--- config.mk ---
export PLATFORM = ihp-sg13g2
export DESIGN_NAME = instr_pair_encoder
export DESIGN_NICKNAME = d
export VERILOG_FILES = /design/src/rtl/instr_pair_encoder.sv
export SDC_FILE = /design/constraint.sdc
export NUM_CORES = 1
export LEC_CHECK = 0
export BUFFER_PORTS_ARGS = -buffer_cell sg13g2_buf_2
export CORE_ASPECT_RATIO = 1.1
export CORE_MARGIN = 17
export CORE_UTILIZATION = 50
export DETAILED_ROUTE_END_ITERATION = 8
export PLACE_DENSITY = 0.87
export SYNTH_ARGS = -nofsm -noshare
export SYNTH_HDL_FRONTEND = slang
export SYNTH_SLANG_ARGS = --single-unit
export TNS_END_PERCENT = 100
--- constraint.sdc ---
create_clock -name clk -period 1.2 [get_ports clk]
set_input_delay 0.24 -clock clk [delete_from_list [all_inputs] [get_ports clk]]
set_output_delay 0.24 -clock clk [all_outputs]
set_load 0.02 [all_outputs]
--- src/rtl/instr_pair_encoder.sv ---
// instr_pair_encoder: re-encodes decoded RV32I field records into 32-bit
// instruction words, buffers them in a small FIFO and presents them as
// older/younger pairs for the dual-issue instruction memory. A flush pads
// an odd trailing word with a NOP so the last pair can still be written.
module instr_pair_encoder #(
  parameter int DEPTH  = 4,
  parameter int ADDR_W = 10
) (
  input  logic              clk,
  input  logic              rst_n,
  input  logic              in_valid,
  output logic              in_ready,
  input  logic [6:0]        in_op,
  input  logic [4:0]        in_rd,
  input  logic [4:0]        in_rs1,
  input  logic [4:0]        in_rs2,
  input  logic [2:0]        in_funct3,
  input  logic [6:0]        in_funct7,
  input  logic [11:0]       in_imm12,
  input  logic [19:0]       in_imm20,
  input  logic              flush,
  output logic              out_valid,
  input  logic              out_ready,
  output logic [31:0]       out_instr_a,
  output logic [31:0]       out_instr_b,
  output logic [ADDR_W-1:0] out_addr,
  output logic              err_op
);

  localparam int PTR_W = $clog2(DEPTH);
  localparam logic [31:0] NOP = 32'h0000_0013;
  localparam logic [PTR_W:0] CNT_ZERO = '0;
  localparam logic [PTR_W:0] CNT_ONE  = (PTR_W+1)'(1);
  localparam logic [PTR_W:0] CNT_TWO  = (PTR_W+1)'(2);
  localparam logic [PTR_W:0] CNT_FULL = (PTR_W+1)'(DEPTH);

  logic [31:0]      mem [DEPTH];
  logic [PTR_W-1:0] wr_ptr;
  logic [PTR_W-1:0] rd_ptr;
  logic [PTR_W:0]   count;
  logic             flush_pend;

  logic [31:0]      enc_word;
  logic             enc_bad;
  logic             push;
  logic             pop;
  logic [PTR_W:0]   pop_n;
  logic [PTR_W:0]   push_count;
  logic [PTR_W:0]   count_next;
  logic             flush_pend_next;

  // Rebuild the instruction word from its fields; unknown opcodes become a NOP.
  always_comb begin
    enc_word = NOP;
    enc_bad  = 1'b0;
    case (in_op)
      7'h33: enc_word = {in_funct7, in_rs2, in_rs1, in_funct3, in_rd, in_op};
      7'h13,
      7'h03: enc_word = {in_imm12, in_rs1, in_funct3, in_rd, in_op};
      7'h23: enc_word = {in_imm12[11:5], in_rs2, in_rs1, in_funct3,
                         in_imm12[4:0], in_op};
      7'h63: enc_word = {in_imm12[11], in_imm12[9:4], in_rs2, in_rs1, in_funct3,
                         in_imm12[3:0], in_imm12[10], in_op};
      7'h6F: enc_word = {in_imm20[19], in_imm20[9:0], in_imm20[10],
                         in_imm20[18:11], in_rd, in_op};
      default: begin
        enc_word = NOP;
        enc_bad  = 1'b1;
      end
    endcase
  end

  // Handshakes, pairing and next-state bookkeeping, all from registered state.
  // A flush only arms when something (including a same-cycle push) is buffered,
  // and it disarms as soon as the buffer empties.
  always_comb begin
    in_ready        = rst_n && (count < CNT_FULL) && !flush_pend;
    push            = in_valid && in_ready;
    out_valid       = (count >= CNT_TWO) || ((count == CNT_ONE) && flush_pend);
    pop             = out_valid && out_ready;
    pop_n           = CNT_ZERO;
    if (pop) pop_n  = (count >= CNT_TWO) ? CNT_TWO : CNT_ONE;
    push_count      = count + {{PTR_W{1'b0}}, push};
    count_next      = push_count - pop_n;
    flush_pend_next = (flush_pend || (flush && (push_count != CNT_ZERO)))
                      && (count_next != CNT_ZERO);
    out_instr_a     = (count != CNT_ZERO) ? mem[rd_ptr] : NOP;
    out_instr_b     = (count >= CNT_TWO) ? mem[rd_ptr + PTR_W'(1)] : NOP;
  end

  // Storage for encoded words; only the occupied slots are ever read out.
  always_ff @(posedge clk) begin
    if (push) mem[wr_ptr] <= enc_word;
  end

  // Pointers, occupancy, flush state, pair address and the error pulse.
  always_ff @(posedge clk or negedge rst_n) begin
    if (!rst_n) begin
      wr_ptr     <= '0;
      rd_ptr     <= '0;
      count      <= '0;
      flush_pend <= 1'b0;
      out_addr   <= '0;
      err_op     <= 1'b0;
    end else begin
      if (push) wr_ptr <= wr_ptr + PTR_W'(1);
      rd_ptr     <= rd_ptr + pop_n[PTR_W-1:0];
      count      <= count_next;
      flush_pend <= flush_pend_next;
      if (pop) out_addr <= out_addr + ADDR_W'(1);
      err_op     <= push && enc_bad;
    end
  end

endmodule

# After elaboration in Yosys (flattened, before gate mapping)
# Memories as Yosys holds them, arrays and structs flattened.
# Index checks and enable logic that the tools add are counted.
classes:
  add_sub_neg: 6
  n_lt_le_gt_ge: 2
  eq_ne: 7
  muxes: 8
  n_reduce_logical: 16
op_table:
  columns: ["operator", "n"]
  rows:
  - ["$pmux W32 S5", 1]
  - ["$mux W32", 2]
  - ["$eq A7 B6 Y1 const B", 2]
  - ["$eq A7 B7 Y1 const B", 2]
  - ["$add A10 B1 Y10 const B", 1]
  - ["$reduce_bool A3 Y1", 3]
  - ["$logic_and A1 B1 Y1", 8]
  - ["$eq A7 B2 Y1 const B", 1]
  - ["$eq A7 B5 Y1 const B", 1]
  - ["$reduce_or A6 Y1", 1]
  - ["$add A2 B1 Y2 const B", 2]
  - ["$mux W2", 2]
  - ["$add A3 B1 Y3", 1]
  - ["$eq A3 B1 Y1 const B", 1]
  - ["$ge A3 B2 Y1 const B", 1]
  - ["$lt A3 B3 Y1 const B", 1]
  - ["$mux W1", 3]
  - ["$sub A3 B3 Y3", 1]
  - ["$add A2 B2 Y2", 1]
  - ["$logic_or A1 B1 Y1", 2]
  - ["$reduce_or A2 Y1", 1]
  - ["$logic_not A1 Y1", 1]
totals:
  ff_bits: 19
  ramBits: 128
  memories: 1
memory_table:
  columns: ["name", "depth", "word_bits", "rd", "rd_ports_with_merged_regs", "wr", "line_no", "text"]
  rows:
  - ["mem", 4, 32, 2, 0, 1, "37", "logic [31:0] mem [DEPTH];"]

# Depth between registers and ports, before layout
# Gate-level depths: netlist of the first run.
depth:
  ltp_word: 9
  depth_mapped: 8
  ltp_nobuf: 5

# Worst setup path before layout of the first run
# Ideal clock, no wire load.
synth_path:
  path_type: "reg2out"
  from: "register rd_ptr[0]"
  to: "output out_instr_a[3]"
  arrival_ps: 1043
  required_ps: 960
  path_slack_ps: -83
  path_stages_with_launch: 6
  path_cell_list: "dfrbpq_1 > buf_1 > buf_2 > mux4_1 > nor2b_1 > buf_1"
synth_between:
  elab_chain_len: 2
synth_rtl:
  columns: ["item", "line_no", "text"]
  rows:
  - ["start, declared", "39", "logic [PTR_W-1:0] rd_ptr;"]
  - ["start signal, assigned", "107", "rd_ptr <= rd_ptr + pop_n[PTR_W-1:0];"]
  - ["$mem_v2 Z4 W32", null, null]
  - ["$mux W32", "87", "out_instr_a = (count != CNT_ZERO) ? mem[rd_ptr] : NOP;"]
  - ["end, declared", "24", "output logic [31:0] out_instr_a,"]
# Every way passes these cells.

# Worst setup path after layout of the first run
layout_path:
  from: "register rd_ptr[0]"
  to: "output out_instr_a[24]"
# The elaborated chain is that of the path after synthesis.

==> impl_metrics.py, run 1 <==
metrics = {
    "grt": {
        "grt_max_degree": 17,
        "grt_use_metal4_pct": 1.453,
        "first_global_vias": 7121,
        "grtUsagemetal2_pct": 32.21,
        "overflow": 0,
        "grtUsagemetal3_pct": 16.65,
        "globalRoute.busiestLayer": "Metal2",
        "grt_usage_pct": 12.08,
        "grt_first_pass_wirelength_um": 52960,
        "antenna_found_initial": 0,
    },
    "clocking": {
        "cts_tree": "built",
        "clk_latency_ns": 0.38,
        "root_buffer": "buf_8",
        "cts.clk_slew.worst_paths_ns": 0.03,
        "cts.sinks": 135,
        "h-tree-depth": 5,
        "clockBufferDepth": 3,
        "holdBufCountCts": 0,
        "cts_inserted_buffers": 49,
    },
    "yosys": {
        "synth_flop_cell": "dfrbpq_1",
        "yosysUniqueCellTypes": 29,
        "synth_top_area_cell": "dfrbpq_1",
        "synth_warnings": 1,
        "synthTopCellsByArea": "dfrbpq_1, mux4_1, o21ai_1",
        "synth_seq_cells": 135,
        "syn-mean-instance-area_um2": 18.94,
        "synth_top_area_share_pct": 49.39,
        "syn_inst": 707,
        "syn-cell-area_um2": 13390,
        "seq_area_frac_synth_pct": 49.39,
    },
    "placement": {
        "dp.cells": 1020,
        "pre_cts_ws_ns": -0.07327,
        "place_hpwl_um": 22960,
        "gp_congestion": 0.6188,
        "port_buffers": 141,
    },
    "timing": {
        "finalHoldViolations": 0,
        "rsz0062_at_grt": "true",
        "final.setup_skew_ns": 0.01918,
        "hold_slack_ns": 0.05751,
        "period_share_pct": 127.4,
        "fmax_mhz": 654.0,
        "final.setup.tns_ns": -15.60,
        "worstMarginPinSlew_ns": 0.2973,
        "slew_headroom_pct": 88.14,
        "min_period_ns": 1.529,
        "slew_violations": 0,
        "setup_viol": 61,
        "drv_fanout": 1,
        "layout_setup_ws_ns": -0.3290,
    },
    "pwr": {
        "irDropWorstVdd_mv": 11.12,
        "p_leak_nw": 610.4,
        "power.density_nw_per_um2": 1096,
    },
    "route": {
        "wl_um": 37360,
        "drc": 0,
        "firstDrtPassIters": 4,
        "viasPerCell": 6.534,
        "postRouteAntennaNets": 0,
        "metal2Wirelength_um": 19710,
        "drt-initial-drc-count": 562,
        "wl_metal4_um": 2967,
        "metal3_length_um": 14610,
        "post_drt_wl_per_cell_um": 33.59,
        "vias": 7266,
    },
    "cells_and_area": {
        "antenna-diode-count": 0,
        "mostFrequentLayoutCell": "buf_2",
        "stdcell_count": 1112,
        "finalNetCount": 1176,
        "finish.utilization_pct": 75.36,
        "layout_common_cells": "buf_2, dfrbpq_1, tiehi",
        "drive_gt1_share_pct": 29.68,
        "final-seq-area_um2": 6623,
        "multi_input_area_um2": 6294,
        "areaGrowthSynthToFinish_pct": 45.56,
        "fillCellCount": 931,
    },
    "critical_path": {
        "critPathKind": "flop to output port",
        "start_kind": "flop",
        "worstPathMaxFanout": 8,
        "arrival_ns": 1.29,
        "cp-end-kind": "output port",
        "worstPathRequired_ns": 0.96,
    },
    "run_status": {
        "violations": "max-fanout violations, negative setup slack",
        "run_status": "complete, but fails checks",
    },
    "die": {
        "coreArea_um2": 25870,
        "initial_utilization_pct": 51.77,
        "nWellTaps": 0,
        "die_x_um": 190.0,
        "fp.dieArea_um2": 39080,
        "die-height_um": 205.6,
        "rows": 44,
        "io_pins": 146,
    },
    "worst_hold_path": {
        "hp-class": "input pin to flop",
    },
    "flow_run": {
        "drv_cap": 0,
    },
}
==> Yosys cell counts, types with 6 or more instances <==
master	number
xor2_1	6
mux2_1	11
nand3_1	12
nor2b_1	29
dfrbpq_1	135
a22oi_1	27
nor2_1	33
xnor2_1	10
a221oi_1	6
and2_1	39
o21ai_1	99
buf_1	50
a21oi_1	26
nand2_1	113
mux4_1	58
nor3_1	7
buf_2	13
inv_1	14
==> area by class of cell <==
type	count	share of cell area (%)
flip-flops and latches	135	33.97
multi-input cells	492	32.29
clock inverters	7	0.1955
clock buffers	49	7.716
inverters	14	0.3909
tie cells	120	4.468
repair buffers	295	20.97
==> per-layer routing <==
metal | up-vias | share of wire [%]
Metal1 | 3364 | -
Metal2 | 3494 | 53
Metal3 | 401 | 39
Metal4 | 7 | 7.9
Metal5 | - | 0.19
==> path summary, 6_finish.rpt <==
check                                         from                 endpoint  slack (ns)  depth (start not counted)
min in group asynchronous                    rst_n    wr_ptr[0]$_DFFE_PN0P_        0.27                          2
setup / recovery               rd_ptr[0]$_DFF_PN0_          out_instr_a[24]       -0.33                          5
hold reg to reg            out_addr[9]$_DFFE_PN0P_  out_addr[9]$_DFFE_PN0P_        0.28                          1
setup reg to reg                count[2]$_DFF_PN0_     mem[1][10]$_DFFE_PP_       -0.03                          7
hold / removal                           out_ready       count[2]$_DFF_PN0_        0.06                          2
max in group asynchronous                    rst_n  out_addr[5]$_DFFE_PN0P_        0.64                          3
==> cell families after synthesis <==
family	Yosys count	synth area share, %
simple gates	247	14.94
compound gates	160	11.51
mux	69	17.99
flops	135	49.39
buf+inv	79	4.376
xor+xnor	16	1.734
other cells	1	0.05420
==> worst max-delay path, stage by stage, from the launching register on <==
cell	delay, ns
dfrbpq_2	0.23
buf_16	0.11
buf_16	0.08
mux4_1	0.22
nor2b_2	0.16
buf_8	0.10
==> where the power goes <==
group / total, mW / switching (mW) / internal, mW
Clock: 5.76 / 1.79 / 3.97
Combinational: 7.62 / 2.86 / 4.76
Sequential: 8.00 / 0.584 / 7.41
==> registers in the layout, indices dropped and copies added, names as in the netlist <==
register,count
mem,116
rd_ptr,2
wr_ptr,2
out_addr,10
err_op,1
flush_pend,1
count,3
==> stage by stage <==
step / power (mW) / cell area [µm²]
after floorplan: 11.95 / 14270
after global placement: 13.54 / 16340
after detailed placement: 13.69 / 16340
after CTS: 20.56 / 18810
after global routing: 21.98 / 19490
final: 21.37 / 19490
==> what timing repair did <==
item / CTS / global route
setup buffers: 19 / 21
gates resized for setup: 81 / 81
cloned: 0 / 0
pin swaps: 8 / 16
setup endpoints to repair: 77 / 175
Note: power is estimated with default switching activity, not from simulation.
==> run 2, diff against run 1 <==
CAP_MARGIN = 25   (was not set)
PLACE_DENSITY = 0.75   (was 0.87)
clock period = 1.92 ns   (was 1.2 ns; I/O delays follow)
==> run 2 against run 1 <==
First-iteration DRC count decreased by 46%. Final cell count shrank 6.7%. Hold slack better by 0.13 ns. Clock power shrank 39%. Combinational power decreased by 55%. Global-route usage fell by 2.2 points. Largest cell class unchanged. Sequential share of layout area is 4.2 points higher. Routed wire length shrank 22%. The run ends with max-fanout violations unresolved. Highest routed layer is now Metal4.
==> impl_metrics.py, run 2 (synthesis results as in run 1) <==
metrics = {
    "run_status": {
        "run_status": "complete, but fails checks",
        "violations": "max-fanout violations",
    },
    "timing": {
        "min_period_ns": 1.794,
        "period_share_pct": 93.43,
        "setup_viol": 0,
        "final.setup.tns_ns": 0,
        "slew_headroom_pct": 81.91,
        "layout_setup_ws_ns": 0.1262,
        "drv_fanout": 1,
        "finalHoldViolations": 0,
        "worstMarginPinSlew_ns": 0.4536,
        "slew_violations": 0,
        "fmax_mhz": 557.5,
        "final.setup_skew_ns": 0.005686,
    },
    "placement": {
        "place_hpwl_um": 22390,
        "port_buffers": 141,
        "gp_congestion": 0.5947,
        "pre_cts_ws_ns": 0.3419,
    },
    "die": {
        "coreArea_um2": 25870,
        "initial_utilization_pct": 51.77,
        "fp.dieArea_um2": 39080,
        "nWellTaps": 0,
        "die_x_um": 190.0,
        "rows": 44,
        "io_pins": 146,
        "die-height_um": 205.6,
    },
    "grt": {
        "antenna_found_initial": 0,
        "grt_max_degree": 17,
        "first_global_vias": 6395,
        "grt_first_pass_wirelength_um": 44420,
        "grt_usage_pct": 9.864,
        "overflow": 0,
    },
    "critical_path": {
        "critPathKind": "flop to output port",
        "cp_common_cell": "or2_1",
        "r2r_cells": 5,
        "arrival_ns": 1.41,
        "cp-end-kind": "output port",
        "worstPathRequired_ns": 1.54,
        "worstPathMaxFanout": 8,
        "cpPeakStageDelay_ns": 0.23,
        "crit_chain": "or2_1, nor2_1, buf_8, buf_1, or2_1, buf_2",
        "cp_slowest_cell": "dfrbpq_1",
        "start_kind": "flop",
    },
    "route": {
        "post_drt_wl_per_cell_um": 28.09,
        "postRouteAntennaNets": 0,
        "vias": 6109,
        "wl_um": 29160,
        "drt-initial-drc-count": 306,
        "viasPerCell": 5.885,
        "drc": 0,
        "firstDrtPassIters": 4,
    },
    "pwr": {
        "seq_power_share_pct": 41.7,
        "p_leak_nw": 662.7,
        "p_sw_mw": 2.784,
        "p_int_mw": 9.146,
        "power_frac_clock_pct": 29.5,
        "swShare_pct": 23.33,
        "power.density_nw_per_um2": 688.0,
        "irDropWorstVdd_mv": 15.98,
        "power_frac_comb_pct": 28.8,
    },
    "clocking": {
        "root_buffer": "buf_8",
        "cts.clk_slew.worst_paths_ns": 0.02,
        "cts_inserted_buffers": 49,
        "cts_tree": "built",
        "cts.sinks": 135,
        "clockBufferDepth": 3,
        "h-tree-depth": 5,
        "clk_latency_ns": 0.37,
        "postCtsSetupBuffers": 0,
    },
    "cells_and_area": {
        "antenna-diode-count": 0,
        "mostFrequentLayoutCell": "buf_2",
        "areaGrowthSynthToFinish_pct": 29.48,
        "drive_gt1_share_pct": 21.00,
        "layout_common_cells": "buf_2, dfrbpq_1, tiehi",
        "fillCellCount": 1215,
        "largestRegisters": "mem (116), out_addr (10), count (3)",
        "finish.utilization_pct": 67.04,
        "largest_reg_flops": 116,
        "top_register": "mem",
        "finalNetCount": 1102,
    },
    "worst_hold_path": {
        "whs_path_depth": 2,
        "hp-class": "input pin to flop",
    },
    "flow_run": {
        "drv_cap": 0,
    },
}
-- run 2: cell count changes in the layout (fill, tap and decap cells not counted), moves of 10 or more --
cell and delta:
buf_8 -58, buf_4 -16, buf_2 +10, nor2b_1 +14, nor2b_2 -14, buf_16 -12
-- run 2: per-stage QoR --
stage	instances	instance area (µm²)	hold slack, ns	power (mW)
after floorplan	826	14260	0.2717	7.468
after global placement	982	15790	0.2693	8.370
after detailed placement	982	15790	0.2732	8.435
after CTS	1038	17330	0.1616	11.96
after global routing	1038	17340	0.1768	12.37
final	1038	17340	0.1879	11.93
-- run 2: critical path: cells and delay by family (launching register included) --
family                 cells  cell delay, ns
buffers and inverters      3            0.37
flip-flops                 1            0.23
AND/OR/NAND/NOR            3            0.43
-- run 2: routing by layer --
| metal | wire length, µm | global-route usage [%] | vias to the layer above |
|---|---|---|---|
| Metal1 | - | - | 3206 |
| Metal2 | 15720 | 25.03 | 2816 |
| Metal3 | 12870 | 15.50 | 87 |
| Metal4 | 569 | 0 | 0 |
| Metal5 | 0 | 0 | - |
-- run 2: cell type report --
cell class | count | area [µm²] | area share [%]
sequential | 135 | 6617 | 38.16
multi-input combinational | 492 | 6185 | 35.67
timing repair buffer | 221 | 2048 | 11.81
clock buffer | 49 | 1504 | 8.674
tie | 120 | 870.9 | 5.023
inverter | 14 | 76.20 | 0.4395
clock inverter | 7 | 38.10 | 0.2197
-- run 2: power by group through the flow --
stage,sequential [mW],combinational [mW],clock [mW]
after floorplan,4.87,2.60,0
after global placement,4.98,3.39,0
after global routing,5.03,3.66,3.68
after detailed placement,4.99,3.44,0
after CTS,4.97,3.46,3.53
final,4.97,3.44,3.52
-- run 2: final timing paths --
path | start | to | slack [ns]
worst min-delay path | out_ready | count[2]$_DFF_PN0_ | 0.19
max in group asynchronous | rst_n | wr_ptr[0]$_DFFE_PN0P_ | 1.17
worst max-delay path | count[2]$_DFF_PN0_ | out_instr_a[4] | 0.13
worst max register to register | count[2]$_DFF_PN0_ | mem[3][17]$_DFFE_PP_ | 0.38
min in group asynchronous | rst_n | out_addr[9]$_DFFE_PN0P_ | 0.44
worst min register to register | out_addr[9]$_DFFE_PN0P_ | out_addr[9]$_DFFE_PN0P_ | 0.28
-- run 2: what timing repair did --
item | in CTS | in global routing
hold buffers | 0 | 0
gates resized for setup | 2 | 4
hold endpoints to repair | 0 | 0
setup endpoints to repair | 9 | 14
==> run 3, diff against run 2 <==
ABC_AREA = 1   (was not set)
==> run 3 against run 2 <==
The run still ends with max-fanout violations unresolved. Combinational power increased by 31%. Synthesized cell count is 48% higher. Clock power about the same. Register-to-register slack improved by 0.10 ns. Maximum frequency down 2.4%. Power increased by 12%. Critical path depth increased by 1. Hold slack better by 0.068 ns. First-iteration DRC count grew 51%. Sequential share of layout area decreased by 2.0 points. Die area grew 4.9%. Largest cell class unchanged. Largest power group unchanged.
==> impl_metrics.py, run 3 <==
metrics = {
    "run_status": {
        "run_status": "complete, but fails checks",
        "violations": "max-fanout violations",
    },
    "cells_and_area": {
        "finish.utilization_pct": 65.67,
        "largestRegisters": "mem (116), out_addr (10), count (3)",
        "layout_common_cells": "nand2_1, buf_2, dfrbpq_1",
        "drive_gt1_share_pct": 20.56,
        "antenna-diode-count": 0,
        "largest_reg_flops": 116,
        "fillCellCount": 1493,
        "mostFrequentLayoutCell": "nand2_1",
        "top_register": "mem",
        "finalNetCount": 1465,
        "stdcell_area_um2": 18310,
        "areaGrowthSynthToFinish_pct": 29.03,
    },
    "route": {
        "drc": 0,
        "post_drt_wl_per_cell_um": 24.79,
        "vias": 7954,
        "metal2Wirelength_um": 18560,
        "route.top_layer_used": "Metal5",
        "metal3_length_um": 14540,
        "wl_metal4_um": 1576,
        "firstDrtPassIters": 5,
        "wl_um": 34730,
        "postRouteAntennaNets": 0,
        "viasPerCell": 5.677,
        "drt-initial-drc-count": 462,
    },
    "grt": {
        "first_global_vias": 7844,
        "grt_first_pass_wirelength_um": 52570,
        "antenna_found_initial": 0,
        "grt_max_degree": 17,
        "grt_usage_pct": 11.04,
        "overflow": 0,
    },
    "yosys": {
        "synth_flop_cell": "dfrbpq_1",
        "synth_top_area_cell": "dfrbpq_1",
        "syn-cell-area_um2": 14190,
        "seq_area_frac_synth_pct": 46.61,
        "syn-mean-instance-area_um2": 13.60,
        "synth_seq_cells": 135,
        "synth_top_area_share_pct": 46.61,
        "synth_common_cells": "nand2_1, dfrbpq_1, a21oi_1",
        "synthTopCellsByArea": "dfrbpq_1, nand2_1, a21oi_1",
        "yosysUniqueCellTypes": 28,
        "synth.most_common_cell": "nand2_1",
        "synth_warnings": 1,
        "syn_inst": 1043,
    },
    "timing": {
        "worstMarginPinSlew_ns": 0.3975,
        "drv_fanout": 1,
        "rsz0062_at_grt": "true",
        "finalHoldViolations": 0,
        "fmax_mhz": 544.3,
        "period_share_pct": 95.69,
        "layout_setup_ws_ns": 0.08280,
        "slew_violations": 0,
        "setup_viol": 0,
        "min_period_ns": 1.837,
        "slew_headroom_pct": 84.15,
        "final.setup_skew_ns": 0.01729,
    },
    "critical_path": {
        "cp_common_cell": "buf_2",
        "start_kind": "flop",
        "arrival_ns": 1.45,
        "worstPathMaxFanout": 7,
        "worstPathRequired_ns": 1.54,
        "crit_chain": "inv_2, buf_2, buf_2, buf_2, a21oi_1, a221oi_1, buf_2",
        "cp_slowest_cell": "dfrbpq_2",
        "critPathKind": "flop to output port",
        "cpPeakStageDelay_ns": 0.22,
        "cp-end-kind": "output port",
    },
    "clocking": {
        "cts.clk_slew.worst_paths_ns": 0.02,
        "clockBufferDepth": 3,
        "clk_latency_ns": 0.38,
        "cts_inserted_buffers": 49,
        "h-tree-depth": 5,
        "root_buffer": "buf_8",
        "cts.sinks": 135,
        "cts_tree": "built",
    },
    "pwr": {
        "p_leak_nw": 696.8,
        "power.density_nw_per_um2": 727.2,
        "finalPower_mw": 13.31,
        "irDropWorstVdd_mv": 8.780,
    },
    "placement": {
        "place_hpwl_um": 26350,
        "pre_cts_ws_ns": 0.2185,
        "place_area_um2": 16500,
        "port_buffers": 141,
        "gp_congestion": 0.5225,
    },
    "die": {
        "initial_utilization_pct": 50.90,
        "die_x_um": 194.6,
        "coreArea_um2": 27880,
        "nWellTaps": 0,
        "die-height_um": 210.7,
        "io_pins": 146,
        "fp.dieArea_um2": 41000,
        "rows": 46,
    },
    "worst_hold_path": {
        "hp-class": "input pin to flop",
    },
    "flow_run": {
        "drv_cap": 0,
    },
}
run 3: cells by family after synthesis:
| group | share of synthesized area, % |
|---|---|
| flops | 46.61 |
| compound gates | 18.95 |
| xor+xnor | 1.023 |
| buf+inv | 7.954 |
| simple gates | 24.90 |
| mux | 0.5115 |
| other cells | 0.05115 |
run 3: worst max-delay path, delay by kind of cell (launching register included):
| family | cells | cell delay [ns] |
|---|---|---|
| AO/OA/AOI/OAI | 2 | 0.26 |
| buffers and inverters | 5 | 0.60 |
| flip-flops | 1 | 0.22 |
run 3: per-layer routing:
| metal | up-vias | track usage (%) |
|---|---|---|
| Metal5 | - | 0 |
| Metal3 | 272 | 16.77 |
| Metal2 | 3569 | 28.38 |
| Metal4 | 5 | 0.4218 |
| Metal1 | 4108 | - |
run 3: final cells by class:
class / count / area, µm² / area share, %
tie: 120 / 870.9 / 4.757
clock inverter: 7 / 38.10 / 0.2081
inverter: 87 / 502.6 / 2.745
sequential: 135 / 6617 / 36.14
clock buffer: 49 / 1504 / 8.216
multi-input combinational: 749 / 6459 / 35.28
timing repair buffer: 254 / 2315 / 12.65
run 3: stage by stage:
stage,std cells,hold slack [ns],TNS (ns)
2_1_floorplan,1162,0.2785,0
3_3_place_gp,1338,0.2924,0
3_5_place_dp,1338,0.2941,0
4_1_cts,1394,0.2405,-0.003442
5_1_grt,1401,0.2276,-0.2243
6_report,1401,0.2560,0
run 3: repair_timing:
action,4_1_cts,5_1_grt
gates resized for setup,26,39
pin swaps,3,10
endpoints found under the setup margin,51,59
setup buffers,0,7
gates cloned,0,0
hold buffers,0,0
run 3: path summary, 6_finish.rpt:
| check | start | to | slack, ns | depth (start not counted) |
|---|---|---|---|---|
| setup / recovery | rd_ptr[0]$_DFF_PN0_ | out_instr_a[13] | 0.08 | 7 |
| hold / removal | flush | flush_pend$_DFF_PN0_ | 0.26 | 4 |
| setup reg to reg | count[2]$_DFF_PN0_ | mem[0][22]$_DFFE_PP_ | 0.48 | 7 |
| hold reg to reg | out_addr[8]$_DFFE_PN0P_ | out_addr[8]$_DFFE_PN0P_ | 0.30 | 1 |
| max in group asynchronous | rst_n | out_addr[3]$_DFFE_PN0P_ | 1.22 | 3 |
| min in group asynchronous | rst_n | out_addr[9]$_DFFE_PN0P_ | 0.43 | 2 |
run 3: power by group:
| group | internal (mW) | total, mW | switching, mW |
|---|---|---|---|
| Clock | 2.48 | 3.53 | 1.05 |
| Sequential | 4.86 | 5.27 | 0.412 |
| Combinational | 1.70 | 4.51 | 2.81 |
